**config.mk**
```make
export PLATFORM = asap7
export DESIGN_NAME = multicycle_pc_controller
export DESIGN_NICKNAME = d
export VERILOG_FILES = /design/src/rtl/multicycle_pc_controller_pkg.sv /design/src/rtl/multicycle_pc_controller_alu_decoder.sv /design/src/rtl/multicycle_pc_controller.sv
export SDC_FILE = /design/constraint.sdc
export NUM_CORES = 1
export LEC_CHECK = 0
export ABC_CLOCK_PERIOD_IN_PS = 693
export BUFFER_PORTS_ARGS = -buffer_cell BUFx2_ASAP7_75t_R
export CORE_MARGIN = 1
export CORE_UTILIZATION = 25
export CORNER = TC
export DETAILED_ROUTE_END_ITERATION = 6
export PLACE_DENSITY = 0.52
export SYNTH_ARGS = -nofsm -noshare
export SYNTH_HDL_FRONTEND = slang
export SYNTH_SLANG_ARGS = --single-unit
```
**constraint.sdc**
```tcl
# times in ps, capacitances in fF
create_clock -name CLK -period 693 [get_ports CLK]
set_clock_uncertainty 15 [all_clocks]
set_input_delay 138.6 -clock CLK [delete_from_list [all_inputs] [get_ports CLK]]
set_output_delay 138.6 -clock CLK [all_outputs]
set_load 2 [all_outputs]
```
**src/rtl/multicycle_pc_controller_pkg.sv**
```systemverilog
// Shared encodings for the multicycle RV32I control path: FSM states, opcodes,
// mux selects and ALU operation codes.
package riscv_pkg;

    typedef enum logic [3:0] {
        ST_RESET    = 4'd0,
        ST_FETCH    = 4'd1,
        ST_DECODE   = 4'd2,
        ST_MEMADR   = 4'd3,
        ST_MEMREAD  = 4'd4,
        ST_MEMWB    = 4'd5,
        ST_MEMWRITE = 4'd6,
        ST_EXECR    = 4'd7,
        ST_EXECI    = 4'd8,
        ST_ALUWB    = 4'd9,
        ST_BRANCH   = 4'd10,
        ST_JUMP     = 4'd11,
        ST_JALR     = 4'd12,
        ST_HALT     = 4'd13
    } state_t;

    localparam logic [6:0] OP_LOAD   = 7'b0000011;
    localparam logic [6:0] OP_STORE  = 7'b0100011;
    localparam logic [6:0] OP_RTYPE  = 7'b0110011;
    localparam logic [6:0] OP_ITYPE  = 7'b0010011;
    localparam logic [6:0] OP_BRANCH = 7'b1100011;
    localparam logic [6:0] OP_JAL    = 7'b1101111;
    localparam logic [6:0] OP_JALR   = 7'b1100111;

    localparam logic [1:0] PCSRC_PLUS4  = 2'b00;
    localparam logic [1:0] PCSRC_TARGET = 2'b01;
    localparam logic [1:0] PCSRC_ALU    = 2'b10;

    localparam logic [1:0] RES_ALU = 2'b00;
    localparam logic [1:0] RES_MEM = 2'b01;
    localparam logic [1:0] RES_PC  = 2'b11;

    localparam logic [1:0] SRCA_PC    = 2'b00;
    localparam logic [1:0] SRCA_OLDPC = 2'b01;
    localparam logic [1:0] SRCA_RS1   = 2'b10;

    localparam logic [1:0] SRCB_RS2  = 2'b00;
    localparam logic [1:0] SRCB_IMM  = 2'b01;
    localparam logic [1:0] SRCB_FOUR = 2'b10;

    localparam logic [1:0] ALUOP_ADD   = 2'b00;
    localparam logic [1:0] ALUOP_SUB   = 2'b01;
    localparam logic [1:0] ALUOP_FUNCT = 2'b10;

    localparam logic [2:0] ALU_ADD = 3'b000;
    localparam logic [2:0] ALU_SUB = 3'b001;
    localparam logic [2:0] ALU_AND = 3'b010;
    localparam logic [2:0] ALU_OR  = 3'b011;
    localparam logic [2:0] ALU_SLT = 3'b101;

    function automatic logic is_legal_op(input logic [6:0] op);
        case (op)
            OP_LOAD, OP_STORE, OP_RTYPE, OP_ITYPE,
            OP_BRANCH, OP_JAL, OP_JALR: is_legal_op = 1'b1;
            default:                    is_legal_op = 1'b0;
        endcase
    endfunction

endpackage

```
**src/rtl/multicycle_pc_controller_alu_decoder.sv**
```systemverilog
// Combinational ALUOp/funct decoder producing the ALU operation code.
module alu_decoder
    import riscv_pkg::*;
(
    input  logic [1:0] alu_op,
    input  logic [2:0] funct3,
    input  logic       funct7b5,
    input  logic       op5,
    output logic [2:0] alu_control
);

    // Map ALUOp and instruction fields to an ALU operation.
    always_comb begin
        alu_control = ALU_ADD;
        case (alu_op)
            ALUOP_ADD: alu_control = ALU_ADD;
            ALUOP_SUB: alu_control = ALU_SUB;
            ALUOP_FUNCT: begin
                case (funct3)
                    3'b000: begin
                        // Only R-type (op[5]=1) uses funct7b5 for sub; addi never does.
                        if (op5 && funct7b5) begin
                            alu_control = ALU_SUB;
                        end else begin
                            alu_control = ALU_ADD;
                        end
                    end
                    3'b010:  alu_control = ALU_SLT;
                    3'b110:  alu_control = ALU_OR;
                    3'b111:  alu_control = ALU_AND;
                    default: alu_control = ALU_ADD;
                endcase
            end
            default: alu_control = ALU_ADD;
        endcase
    end

endmodule

```
**src/rtl/multicycle_pc_controller.sv**
```systemverilog
// Main control FSM of the multicycle RV32I core. Define ILLEGAL_TRAP_EN to make
// illegal opcodes halt with a sticky IllegalInstr flag instead of acting as NOPs.
module multicycle_pc_controller
    import riscv_pkg::*;
#(
    parameter int unsigned RESET_HOLD_CYCLES = 1
) (
    input  logic       CLK,
    input  logic       Reset,
    input  logic [6:0] op,
    input  logic [2:0] funct3,
    input  logic       funct7b5,
    input  logic       Zero,
    input  logic       MemReady,
    output logic       PCEn,
    output logic [1:0] PCSrc,
    output logic       AdrSrc,
    output logic       MemReq,
    output logic       MemWrite,
    output logic       IRWrite,
    output logic       RegWrite,
    output logic [1:0] ResultSrc,
    output logic [1:0] ALUSrcA,
    output logic [1:0] ALUSrcB,
    output logic [2:0] ALUControl,
    output logic       InstrRetired,
    output logic       IllegalInstr
);

    localparam logic [3:0] HOLD_LAST = 4'(RESET_HOLD_CYCLES - 1);

    state_t     state;
    logic [3:0] hold_cnt;
    logic [1:0] alu_op;

    alu_decoder u_alu_decoder (
        .alu_op      (alu_op),
        .funct3      (funct3),
        .funct7b5    (funct7b5),
        .op5         (op[5]),
        .alu_control (ALUControl)
    );

    // State register and next-state sequencing, including the post-reset hold.
    always_ff @(posedge CLK) begin
        if (Reset) begin
            state    <= ST_RESET;
            hold_cnt <= 4'd0;
        end else begin
            case (state)
                ST_RESET: begin
                    if (hold_cnt == HOLD_LAST) begin
                        state    <= ST_FETCH;
                        hold_cnt <= 4'd0;
                    end else begin
                        hold_cnt <= hold_cnt + 4'd1;
                    end
                end
                ST_FETCH:    if (MemReady) state <= ST_DECODE;
                ST_DECODE: begin
                    case (op)
                        OP_LOAD, OP_STORE: state <= ST_MEMADR;
                        OP_RTYPE:          state <= ST_EXECR;
                        OP_ITYPE:          state <= ST_EXECI;
                        OP_BRANCH:         state <= ST_BRANCH;
                        OP_JAL:            state <= ST_JUMP;
                        OP_JALR:           state <= ST_JALR;
`ifdef ILLEGAL_TRAP_EN
                        default:           state <= ST_HALT;
`else
                        default:           state <= ST_FETCH;
`endif
                    endcase
                end
                ST_MEMADR:   state <= (op == OP_STORE) ? ST_MEMWRITE : ST_MEMREAD;
                ST_MEMREAD:  if (MemReady) state <= ST_MEMWB;
                ST_MEMWRITE: if (MemReady) state <= ST_FETCH;
                ST_EXECR:    state <= ST_ALUWB;
                ST_EXECI:    state <= ST_ALUWB;
                ST_HALT:     state <= ST_HALT;
                ST_MEMWB, ST_ALUWB, ST_BRANCH, ST_JUMP, ST_JALR: state <= ST_FETCH;
                default:     state <= ST_RESET;
            endcase
        end
    end

    // Control outputs from the current state; Reset forces every output low at once.
    always_comb begin
        PCEn         = 1'b0;
        PCSrc        = PCSRC_PLUS4;
        AdrSrc       = 1'b0;
        MemReq       = 1'b0;
        MemWrite     = 1'b0;
        IRWrite      = 1'b0;
        RegWrite     = 1'b0;
        ResultSrc    = RES_ALU;
        ALUSrcA      = SRCA_PC;
        ALUSrcB      = SRCB_RS2;
        alu_op       = ALUOP_ADD;
        InstrRetired = 1'b0;
        IllegalInstr = 1'b0;
        if (Reset) begin
            PCEn = 1'b0;
        end else begin
            case (state)
                ST_FETCH: begin
                    MemReq  = 1'b1;
                    IRWrite = MemReady;
                    PCEn    = MemReady;
                end
                ST_DECODE: begin
`ifdef ILLEGAL_TRAP_EN
                    InstrRetired = 1'b0;
`else
                    InstrRetired = !is_legal_op(op);
`endif
                end
                ST_MEMADR: begin
                    ALUSrcA = SRCA_RS1;
                    ALUSrcB = SRCB_IMM;
                end
                ST_MEMREAD: begin
                    MemReq = 1'b1;
                    AdrSrc = 1'b1;
                end
                ST_MEMWB: begin
                    RegWrite     = 1'b1;
                    ResultSrc    = RES_MEM;
                    InstrRetired = 1'b1;
                end
                ST_MEMWRITE: begin
                    MemReq       = 1'b1;
                    MemWrite     = 1'b1;
                    AdrSrc       = 1'b1;
                    InstrRetired = MemReady;
                end
                ST_EXECR: begin
                    ALUSrcA = SRCA_RS1;
                    alu_op  = ALUOP_FUNCT;
                end
                ST_EXECI: begin
                    ALUSrcA = SRCA_RS1;
                    ALUSrcB = SRCB_IMM;
                    alu_op  = ALUOP_FUNCT;
                end
                ST_ALUWB: begin
                    RegWrite     = 1'b1;
                    InstrRetired = 1'b1;
                end
                ST_BRANCH: begin
                    ALUSrcA      = SRCA_RS1;
                    alu_op       = ALUOP_SUB;
                    PCEn         = Zero ^ funct3[0];
                    PCSrc        = (Zero ^ funct3[0]) ? PCSRC_TARGET : PCSRC_PLUS4;
                    InstrRetired = 1'b1;
                end
                ST_JUMP: begin
                    PCEn         = 1'b1;
                    PCSrc        = PCSRC_TARGET;
                    RegWrite     = 1'b1;
                    ResultSrc    = RES_PC;
                    InstrRetired = 1'b1;
                end
                ST_JALR: begin
                    ALUSrcA      = SRCA_RS1;
                    ALUSrcB      = SRCB_IMM;
                    PCEn         = 1'b1;
                    PCSrc        = PCSRC_ALU;
                    RegWrite     = 1'b1;
                    ResultSrc    = RES_PC;
                    InstrRetired = 1'b1;
                end
                ST_HALT: begin
`ifdef ILLEGAL_TRAP_EN
                    IllegalInstr = 1'b1;
`else
                    IllegalInstr = 1'b0;
`endif
                end
                default: PCEn = 1'b0;
            endcase
        end
    end

endmodule

```
After elaboration in Yosys (flattened, before gate mapping)
Index checks and enable logic that the tools add are counted. Widths: inputs -> output; s select.

Bitwise gates (word level): 1. Div/mod/pow operators: 0. Multiply operators: 0. Magnitude comparators: 0. Reduce and logical (&&, ||, !) cells: 16. Shift-type cells: 0. Mux-type cells: 39. Add/subtract/negate cells: 1. Equal/unequal tests: 29.

Operators by type and width (number): $pmux 4 s9 (1); $eq 4x4->1 const B (6); $pmux 4 s6 (1); $eq 7x7->1 const B (3); $mux 4 (5); $mux 1 (19); $eq 4x3->1 const B (4); $eq 7x6->1 const B (2); $mux 2 (6); $pmux 3 s4 (1); $reduce_or 5->1 (2); $eq 4x2->1 const B (2); $logic_not 4->1 (2); $ne 2x2->1 const B (4); $pmux 2 s2 (2); $reduce_or 2->1 (4); $eq 7x2->1 const B (1); $eq 7x5->1 const B (1); $reduce_or 7->1 (1); $eq 3x3->1 const B (2); $pmux 1 s3 (2); $pmux 2 s3 (1); $pmux 3 s2 (1); $reduce_or 3->1 (2); other kinds (11) (11).

ROM bits: 0. Word-level logic and storage cells: 88. Latch bits: 0. Output and inout port bits: 19. Memories: 0. RAM bits: 0. Bits in registers: 8. Input port bits: 15.

Logic depth before layout (Yosys ltp)
Gate-level depths: netlist of run 1.

Depth after elaboration: 8. Depth in mapped cells: 6. Depth with buffers taken out: 5.

Modules after synthesis
Synthesis of run 1 repeated with hierarchy kept, for this count alone.

Cells, all modules: 141. Area total of the unflattened synthesis: 14.697 µm².

Modules (own cells, without submodules): multicycle_pc_controller (cells an instance 131, area each 13.822 µm², sequential area each 2.333 µm², instances 1); alu_decoder (cells an instance 10, area each 0.875 µm², sequential area each 0.000 µm², instances 1).

Worst setup path after synthesis of run 1
Ideal clock, no wire load.

Path kind: input port to output port. Start: input Reset. End: output PCEn. Path slack: 266.6 ps. Arrival: 272.8 ps. Data required time: 539.4 ps. Cell stages on the path: 4. Path buffers: 1. Cell sequence: BUFx2 > INVx1 > AND5x1 > OR3x1.

Cells in the longest elaborated chain, start to end: 1.

Ends and longest elaborated chain: from (decl) (line multicycle_pc_controller.sv:9) `input logic Reset,`; $mux 1 (line multicycle_pc_controller.sv:102) `if (Reset) begin`; to (decl) (line multicycle_pc_controller.sv:15) `output logic PCEn,`.

No other way between the ends.

Worst setup path in the final report of run 1
Start: register state[0]. End: output InstrRetired.

Cells in the longest elaborated chain, start to end: 4. Elaborated cells between the ends (all ways): 10. Those cells by class: eq/ne: 7; mux: 2; reduce/logical: 1.

Ends and longest elaborated chain: from (decl) (line multicycle_pc_controller.sv:32) `state_t state;`; from (signal assigned) (line multicycle_pc_controller.sv:75) `ST_MEMADR: state <= (op == OP_STORE) ? ST_MEMWRITE : ST_MEMREAD;`; $eq 4x4->1 or $eq 4x3->1 (tied branches) (line multicycle_pc_controller.sv:105) `case (state)`; $reduce_or 5->1 (no source line); $pmux 1 s3 (*) (line multicycle_pc_controller.sv:105); $mux 1 (*) (line multicycle_pc_controller.sv:102); to (decl) (line multicycle_pc_controller.sv:26) `output logic InstrRetired,`.

Mark *: on every way between the ends. The rest lies on a longest branch, timed or not.

==> results.md, run 1 <==
* Outcome: completed
* Peak supply drop at 1350 µV
* Netlist cell types at 36
* CTS sink cnt at 8
* Final Setup Violations at 0
* Post-DRT Antenna Nets at 0
* Num rows at 28
* Crit path kind: flip-flop to output pin
* I/O pin count at 34
* Via density at ~6
* Synth Flop Type: DFFHQNx1
* Vias at approximately 1300
* CTS tree: done
* Simple-gate share of the synthesized area at between 40 and 50%
* Gr usage total at under 10%
* Vias in the first global route at 1238
* Pin count of the biggest net entering global routing at 21
* Syn avg cell area at ~0.11 µm²
* Final GP Congestion at around 0.5
* Design Power at between 0.09 and 0.1 mW
* Synthesized instance count at ~140
* WL per Instance at approximately 1.5 µm
* Part of the power in registers at between 30% and 40%
* Setup_tns at 0 ps
* Area fraction of the dominant cell type after synthesis at between 10% and 20%
* Nets at 179
* Final worst slack at around 210 ps
* Final hold slack at 54.9 ps
* Hpwl dp at ~250 µm
* Placed instance area at between 15 and 20 µm²
* Critical Path AT at about 330 ps
* Int Power at 0.0489 mW
* Postcts setup bufs at 0
* Die Y at just under 10 µm
* Max cap viols at 0
* Non-Filler Instances at about 220
* Post-CTS resize count at 0
* H-tree level count at 1
* Clock power share at roughly 10%
* Net switching power at ~0.042 mW
* Antenna diode count at 0
* Logic gate share of total power at slightly below 60%
* Starting Density at around a quarter
* Chip Width at between 9 and 10 µm
* RSZ-0062 raised after global routing: no
* Xor-xnor portion of the synthesized cell area at between 5 and 6%
* Number of synthesized register bits at 8
* Worst-path clk slew at 17 ps
* Critical Path End Type: output pin
* Cts bufs inserted at 3
* Clk Latency, worst-skew pair at 38 ps
* Final instance area at about 18 µm²
* Area delta synth->final at 20.4%
* Place WS at approximately 220 ps
* Adder-Cell Fraction of Synth Area at 0%
* CTS root buf: BUFx2
* DR pass1 iterations at 3
* Fmax at between 2 and 2.5 GHz
* Slew Viols, Final at 0
* Leakage at about 16 nW
* DIE AREA at between 90 and 100 µm²
* Synth Warn # at 1
* R2r worst-path depth at 5
* Worst hold path cell count at 2
* Ranking of synthesized cells by area: DFFHQNx1 16%, NAND2x1 7.1%, OA21x2 5.5%
* Complex-gate fraction of the synthesized area at 22.2%
* CP startpoint kind: flip-flop
* Placed Cells at between 200 and 250
* Grt total ovfl at 0
* Total Wirelength at 323 µm
* Critical Path Fanout Max at 20
* Global-route wire length before repair at between 500 and 600 µm
* Final-report hold violation count at 0
* Worst-Margin Slew at about 200 ps
* Min cycle time layout at 485 ps
* # hold bufs at CTS at 0
* Post-synth ARST share at 0%
* Largest area contributor in the netlist: DFFHQNx1
* Net Sw Frac at 46.5%
* Starting DRT DRC Count at 25
* Hold crit path type: flip-flop to flip-flop
* Most instantiated cells after synthesis: 14 x INVx1, 12 x NAND2x1, 9 x AND3x1, 9 x OR3x1
* Share of cells above drive strength 1 at between 40 and 50%
* Post-route clock period utilization at 69.9%
* DR DRC count at 0
* Sequential fraction of the synthesis area at about 16%
* Fin util at between 30% and 40%
* Top-count cell post-synth: INVx1
* Clk buf depth at 2
* CP required at 539 ps
* I/O Buffers at 30
* Netlist Area Pre-Place at ~15 µm²
* Core ar. at slightly below 60 µm²
* Pwr dens at approximately 5100 mW/mm²
* Largest family of logic cells by synthesized area: simple AND/OR/NAND/NOR gates
* Slew margin rel. at between 30% and 40%
-- final timing paths --
path	slack, ps	from	endpoint
min reg2reg	55	hold_cnt[2]$_SDFFE_PP0P_	hold_cnt[2]$_SDFFE_PP0P_
min	55	hold_cnt[2]$_SDFFE_PP0P_	hold_cnt[2]$_SDFFE_PP0P_
max reg2reg	357	state[0]$_SDFFE_PP0P_	hold_cnt[3]$_SDFFE_PP0P_
max	208	state[0]$_SDFFE_PP0P_	InstrRetired
-- cells by family (layout without fill, tap and decap cells) --
group	Yosys count	in the layout
and+or+nand+nor	67	67
AOI/OAI and AO/OA	29	29
buffers and inverters	28	50
DFF	8	8
xor gates and xnor gates	5	5
other	1	3
-- cell type report --
cell class                      count  area (µm²)
Multi-Input combinational cell    101        10.5
Inverter                           17       0.846
Fill cell                         307        40.1
Clock buffer                        3       0.219
Timing Repair Buffer               30        2.19
Tap cell                           56        1.63
Tie cell                            3       0.131
Sequential cell                     8        2.33
-- power groups by stage --
stage          Combinational [mW]  Clock (mW)  Sequential (mW)
3_5_place_dp               0.0527           0           0.0300
2_1_floorplan              0.0584           0           0.0215
3_3_place_gp               0.0532           0           0.0303
5_1_grt                    0.0555     0.00996           0.0302
6_report                   0.0527     0.00912           0.0295
4_1_cts                    0.0529     0.00934           0.0295
-- state kept, by name (all words and copies together) (netlist names) --
register	count
state	4
hold_cnt	4
-- metal layers --
layer / track usage, % / wire length [µm] / vias up
M7: 0 / 0 / -
M6: 0 / 0 / 0
M5: 1.28 / 16 / 0
M4: 1.73 / 25 / 22
M3: 7.70 / 143 / 65
M2: 9.76 / 139 / 666
M1: - / - / 528
-- cells in the final DEF (no fill, tap or decap), types with 4 or more instances in the layout --
cell      count
OR4x1         4
BUFx2        33
AND4x1        6
DFFHQNx1      8
AO21x1        4
XNOR2x2       4
AND2x2        6
OR3x1         9
AND3x1        9
OA21x2        8
AOI21x1       5
NOR2x1        8
INVx1        14
NAND2x1      12
OA211x2       4
-- worst max-delay path, cell delays in order (launching register included) --
cell and delay [ps]:
DFFHQNx1 124, NAND2x2 61, XNOR2x2 44, OA21x2 25, AOI21x1 13, BUFx2 24
(Power assumes the default switching activity.)
==> run 2, diff against run 1 <==
--- a/config.mk
+++ b/config.mk
@@ -5,7 +5,7 @@
 export SDC_FILE = /design/constraint.sdc
 export NUM_CORES = 1
 export LEC_CHECK = 0
-export ABC_CLOCK_PERIOD_IN_PS = 693
+export ABC_CLOCK_PERIOD_IN_PS = 480
 export BUFFER_PORTS_ARGS = -buffer_cell BUFx2_ASAP7_75t_R
 export CORE_MARGIN = 1
 export CORE_UTILIZATION = 25
==> constraint.sdc (replaced) <==
# times in ps, capacitances in fF
create_clock -name CLK -period 480 [get_ports CLK]
set_clock_uncertainty 15 [all_clocks]
set_input_delay 96 -clock CLK [delete_from_list [all_inputs] [get_ports CLK]]
set_output_delay 96 -clock CLK [all_outputs]
set_load 2 [all_outputs]
==> run 2 against run 1 <==
Against the previous run:
- wire length up 0.31%
- utilization up 0.45 points
- non-clock buffer count up 3
- cell count up 1.4%
- worst hold slack better by 0.15 ps
- first-iteration DRC count down 12%
- clock power up 39%
- sequential share of layout area down 0.19 points
- critical path type unchanged
==> results.md, run 2 (synthesis gave the netlist of run 1 again) <==
* Outcome: completed
* Chip Width at roughly 9.7 µm
* RSZ-0062 raised after global routing: no
* Crit path kind: flip-flop to output pin
* Nets at approximately 180
* Worst-Margin Slew at between 100 and 150 ps
* Most used routing layer: M2
* Slew Viols, Final at 0
* Max cap viols at 0
* Antenna diode count at 0
* Grt total ovfl at 0
* CTS sink cnt at 8
* Starting DRT DRC Count at 22
* Leading cell type in the layout, fill and taps excluded: BUFx2
* Setup_tns at 0 ps
* H-tree level count at 1
* Via density at around 5.8
* Delay-heaviest family, CP: flip-flops
* M2 Use GR at between 10% and 20%
* Final-report hold violation count at 0
* DR WL M4 at a little over 30 µm
* Postcts setup bufs at 0
* Area delta synth->final at 22.2%
* Min cycle time layout at 406 ps
* Vias at around 1300
* Post-route clock period utilization at approximately 85%
* Post-CTS resize count at 0
* Leakage at 16.5 nW
* Worst-path clk slew at roughly 15 ps
* # hold bufs at CTS at 0
* WL M2 at between 100 and 150 µm
* DIE AREA at approximately 94 µm²
* DR pass1 iterations at 4
* Most frequent cells in the layout: 33 x BUFx2, 14 x INVx1, 12 x NAND2x1
* Die Y at 9.71 µm
* Num rows at 28
* Worst path slowest cell: DFFHQNx1
* Critical Path AT at slightly below 300 ps
* FF-to-FF setup slack at roughly 170 ps
* Wire length on M3 at 141 µm
* Post-DRT Antenna Nets at 0
* Share of cells above drive strength 1 at about 44%
* CP bufs+invs at 2
* I/O Buffers at 30
* Clk buf depth at 2
* Final GP Congestion at roughly 0.50
* Hold crit path type: flip-flop to flip-flop
* CP required at 369 ps
* Fmax at approximately 2.5 GHz
* Slew margin rel. at between 50% and 60%
* Gr usage total at around 4.1%
* CTS root buf: BUFx2
* Starting Density at 25.6%
* CP max stage delay at about 110 ps
* Global-route wire length before repair at ~530 µm
* Total Wirelength at approximately 320 µm
* Final Setup Violations at 0
* M4 GRT Util at just under 2%
* Pwr dens at about 7300 mW/mm²
* Hpwl dp at approximately 260 µm
* Core ar. at 58.0 µm²
* Peak supply drop at around 1900 µV
* Design Power at 0.133 mW
* Critical Path End Type: output pin
* M3 usage at under 10%
* Pin count of the biggest net entering global routing at 16
* Vias in the first global route at roughly 1200
* I/O pin count at 34
* Clk Latency, worst-skew pair at approximately 37 ps
* Biggest regs: hold_cnt (4), state (4)
* DR DRC count at 0
* CTS tree: done
* Cts bufs inserted at 3
* Worst-path cell chain: NAND2x2 -> OA21x2 -> OR5x1 -> INVx1 -> BUFx2
* Critical Path Fanout Max at 14
* CP startpoint kind: flip-flop
* WL per Instance at ~1.5 µm
==> run 2: area by class of cell <==
cell class	count	area, µm²
fill	298	39.8
multi-input combinational	101	10.5
timing repair buffer	33	2.45
sequential	8	2.33
tap	56	1.63
inverter	17	0.846
clock buffer	3	0.219
tie	3	0.131
==> run 2: power breakdown <==
group / switching, mW / total, mW / internal [mW]
Clock: 0.00628 / 0.0127 / 0.00638
Combinational: 0.0421 / 0.0818 / 0.0398
Sequential: 0.0130 / 0.0382 / 0.0251
==> run 2: worst min-delay path, delay by kind of cell, from the launching register on <==
family           cells  cell delay, ps
DFF                  1              57
and+or+nand+nor      2              26
==> run 2: routing by layer <==
metal / vias up / share of wire (%)
M1: 534 / -
M2: 658 / 43
M3: 75 / 44
M4: 22 / 9.6
M5: 0 / 4.3
M6: 0 / 0
M7: - / 0
==> run 2: path summary, 6_finish.rpt <==
path / from / to / depth (start not counted)
worst max-delay path: state[1]$_SDFFE_PP0P_ / ALUControl[2] / 5
worst min-delay path: hold_cnt[2]$_SDFFE_PP0P_ / hold_cnt[2]$_SDFFE_PP0P_ / 2
worst max register to register: state[1]$_SDFFE_PP0P_ / hold_cnt[3]$_SDFFE_PP0P_ / 5
worst min register to register: hold_cnt[2]$_SDFFE_PP0P_ / hold_cnt[2]$_SDFFE_PP0P_ / 2
==> run 2: per-stage QoR <==
step	util (%)	area, µm²	std cells	hold WS [ps]	setup slack, ps
global placement	30.9	17.9	218	54.5	116
global route	31.3	18.2	221	57.3	64.6
CTS	31.3	18.2	221	54.8	72.6
floorplan	-	14.9	140	51.5	139
detailed placement	30.9	17.9	218	53.8	115
finish	31.3	18.2	221	55.0	74.2
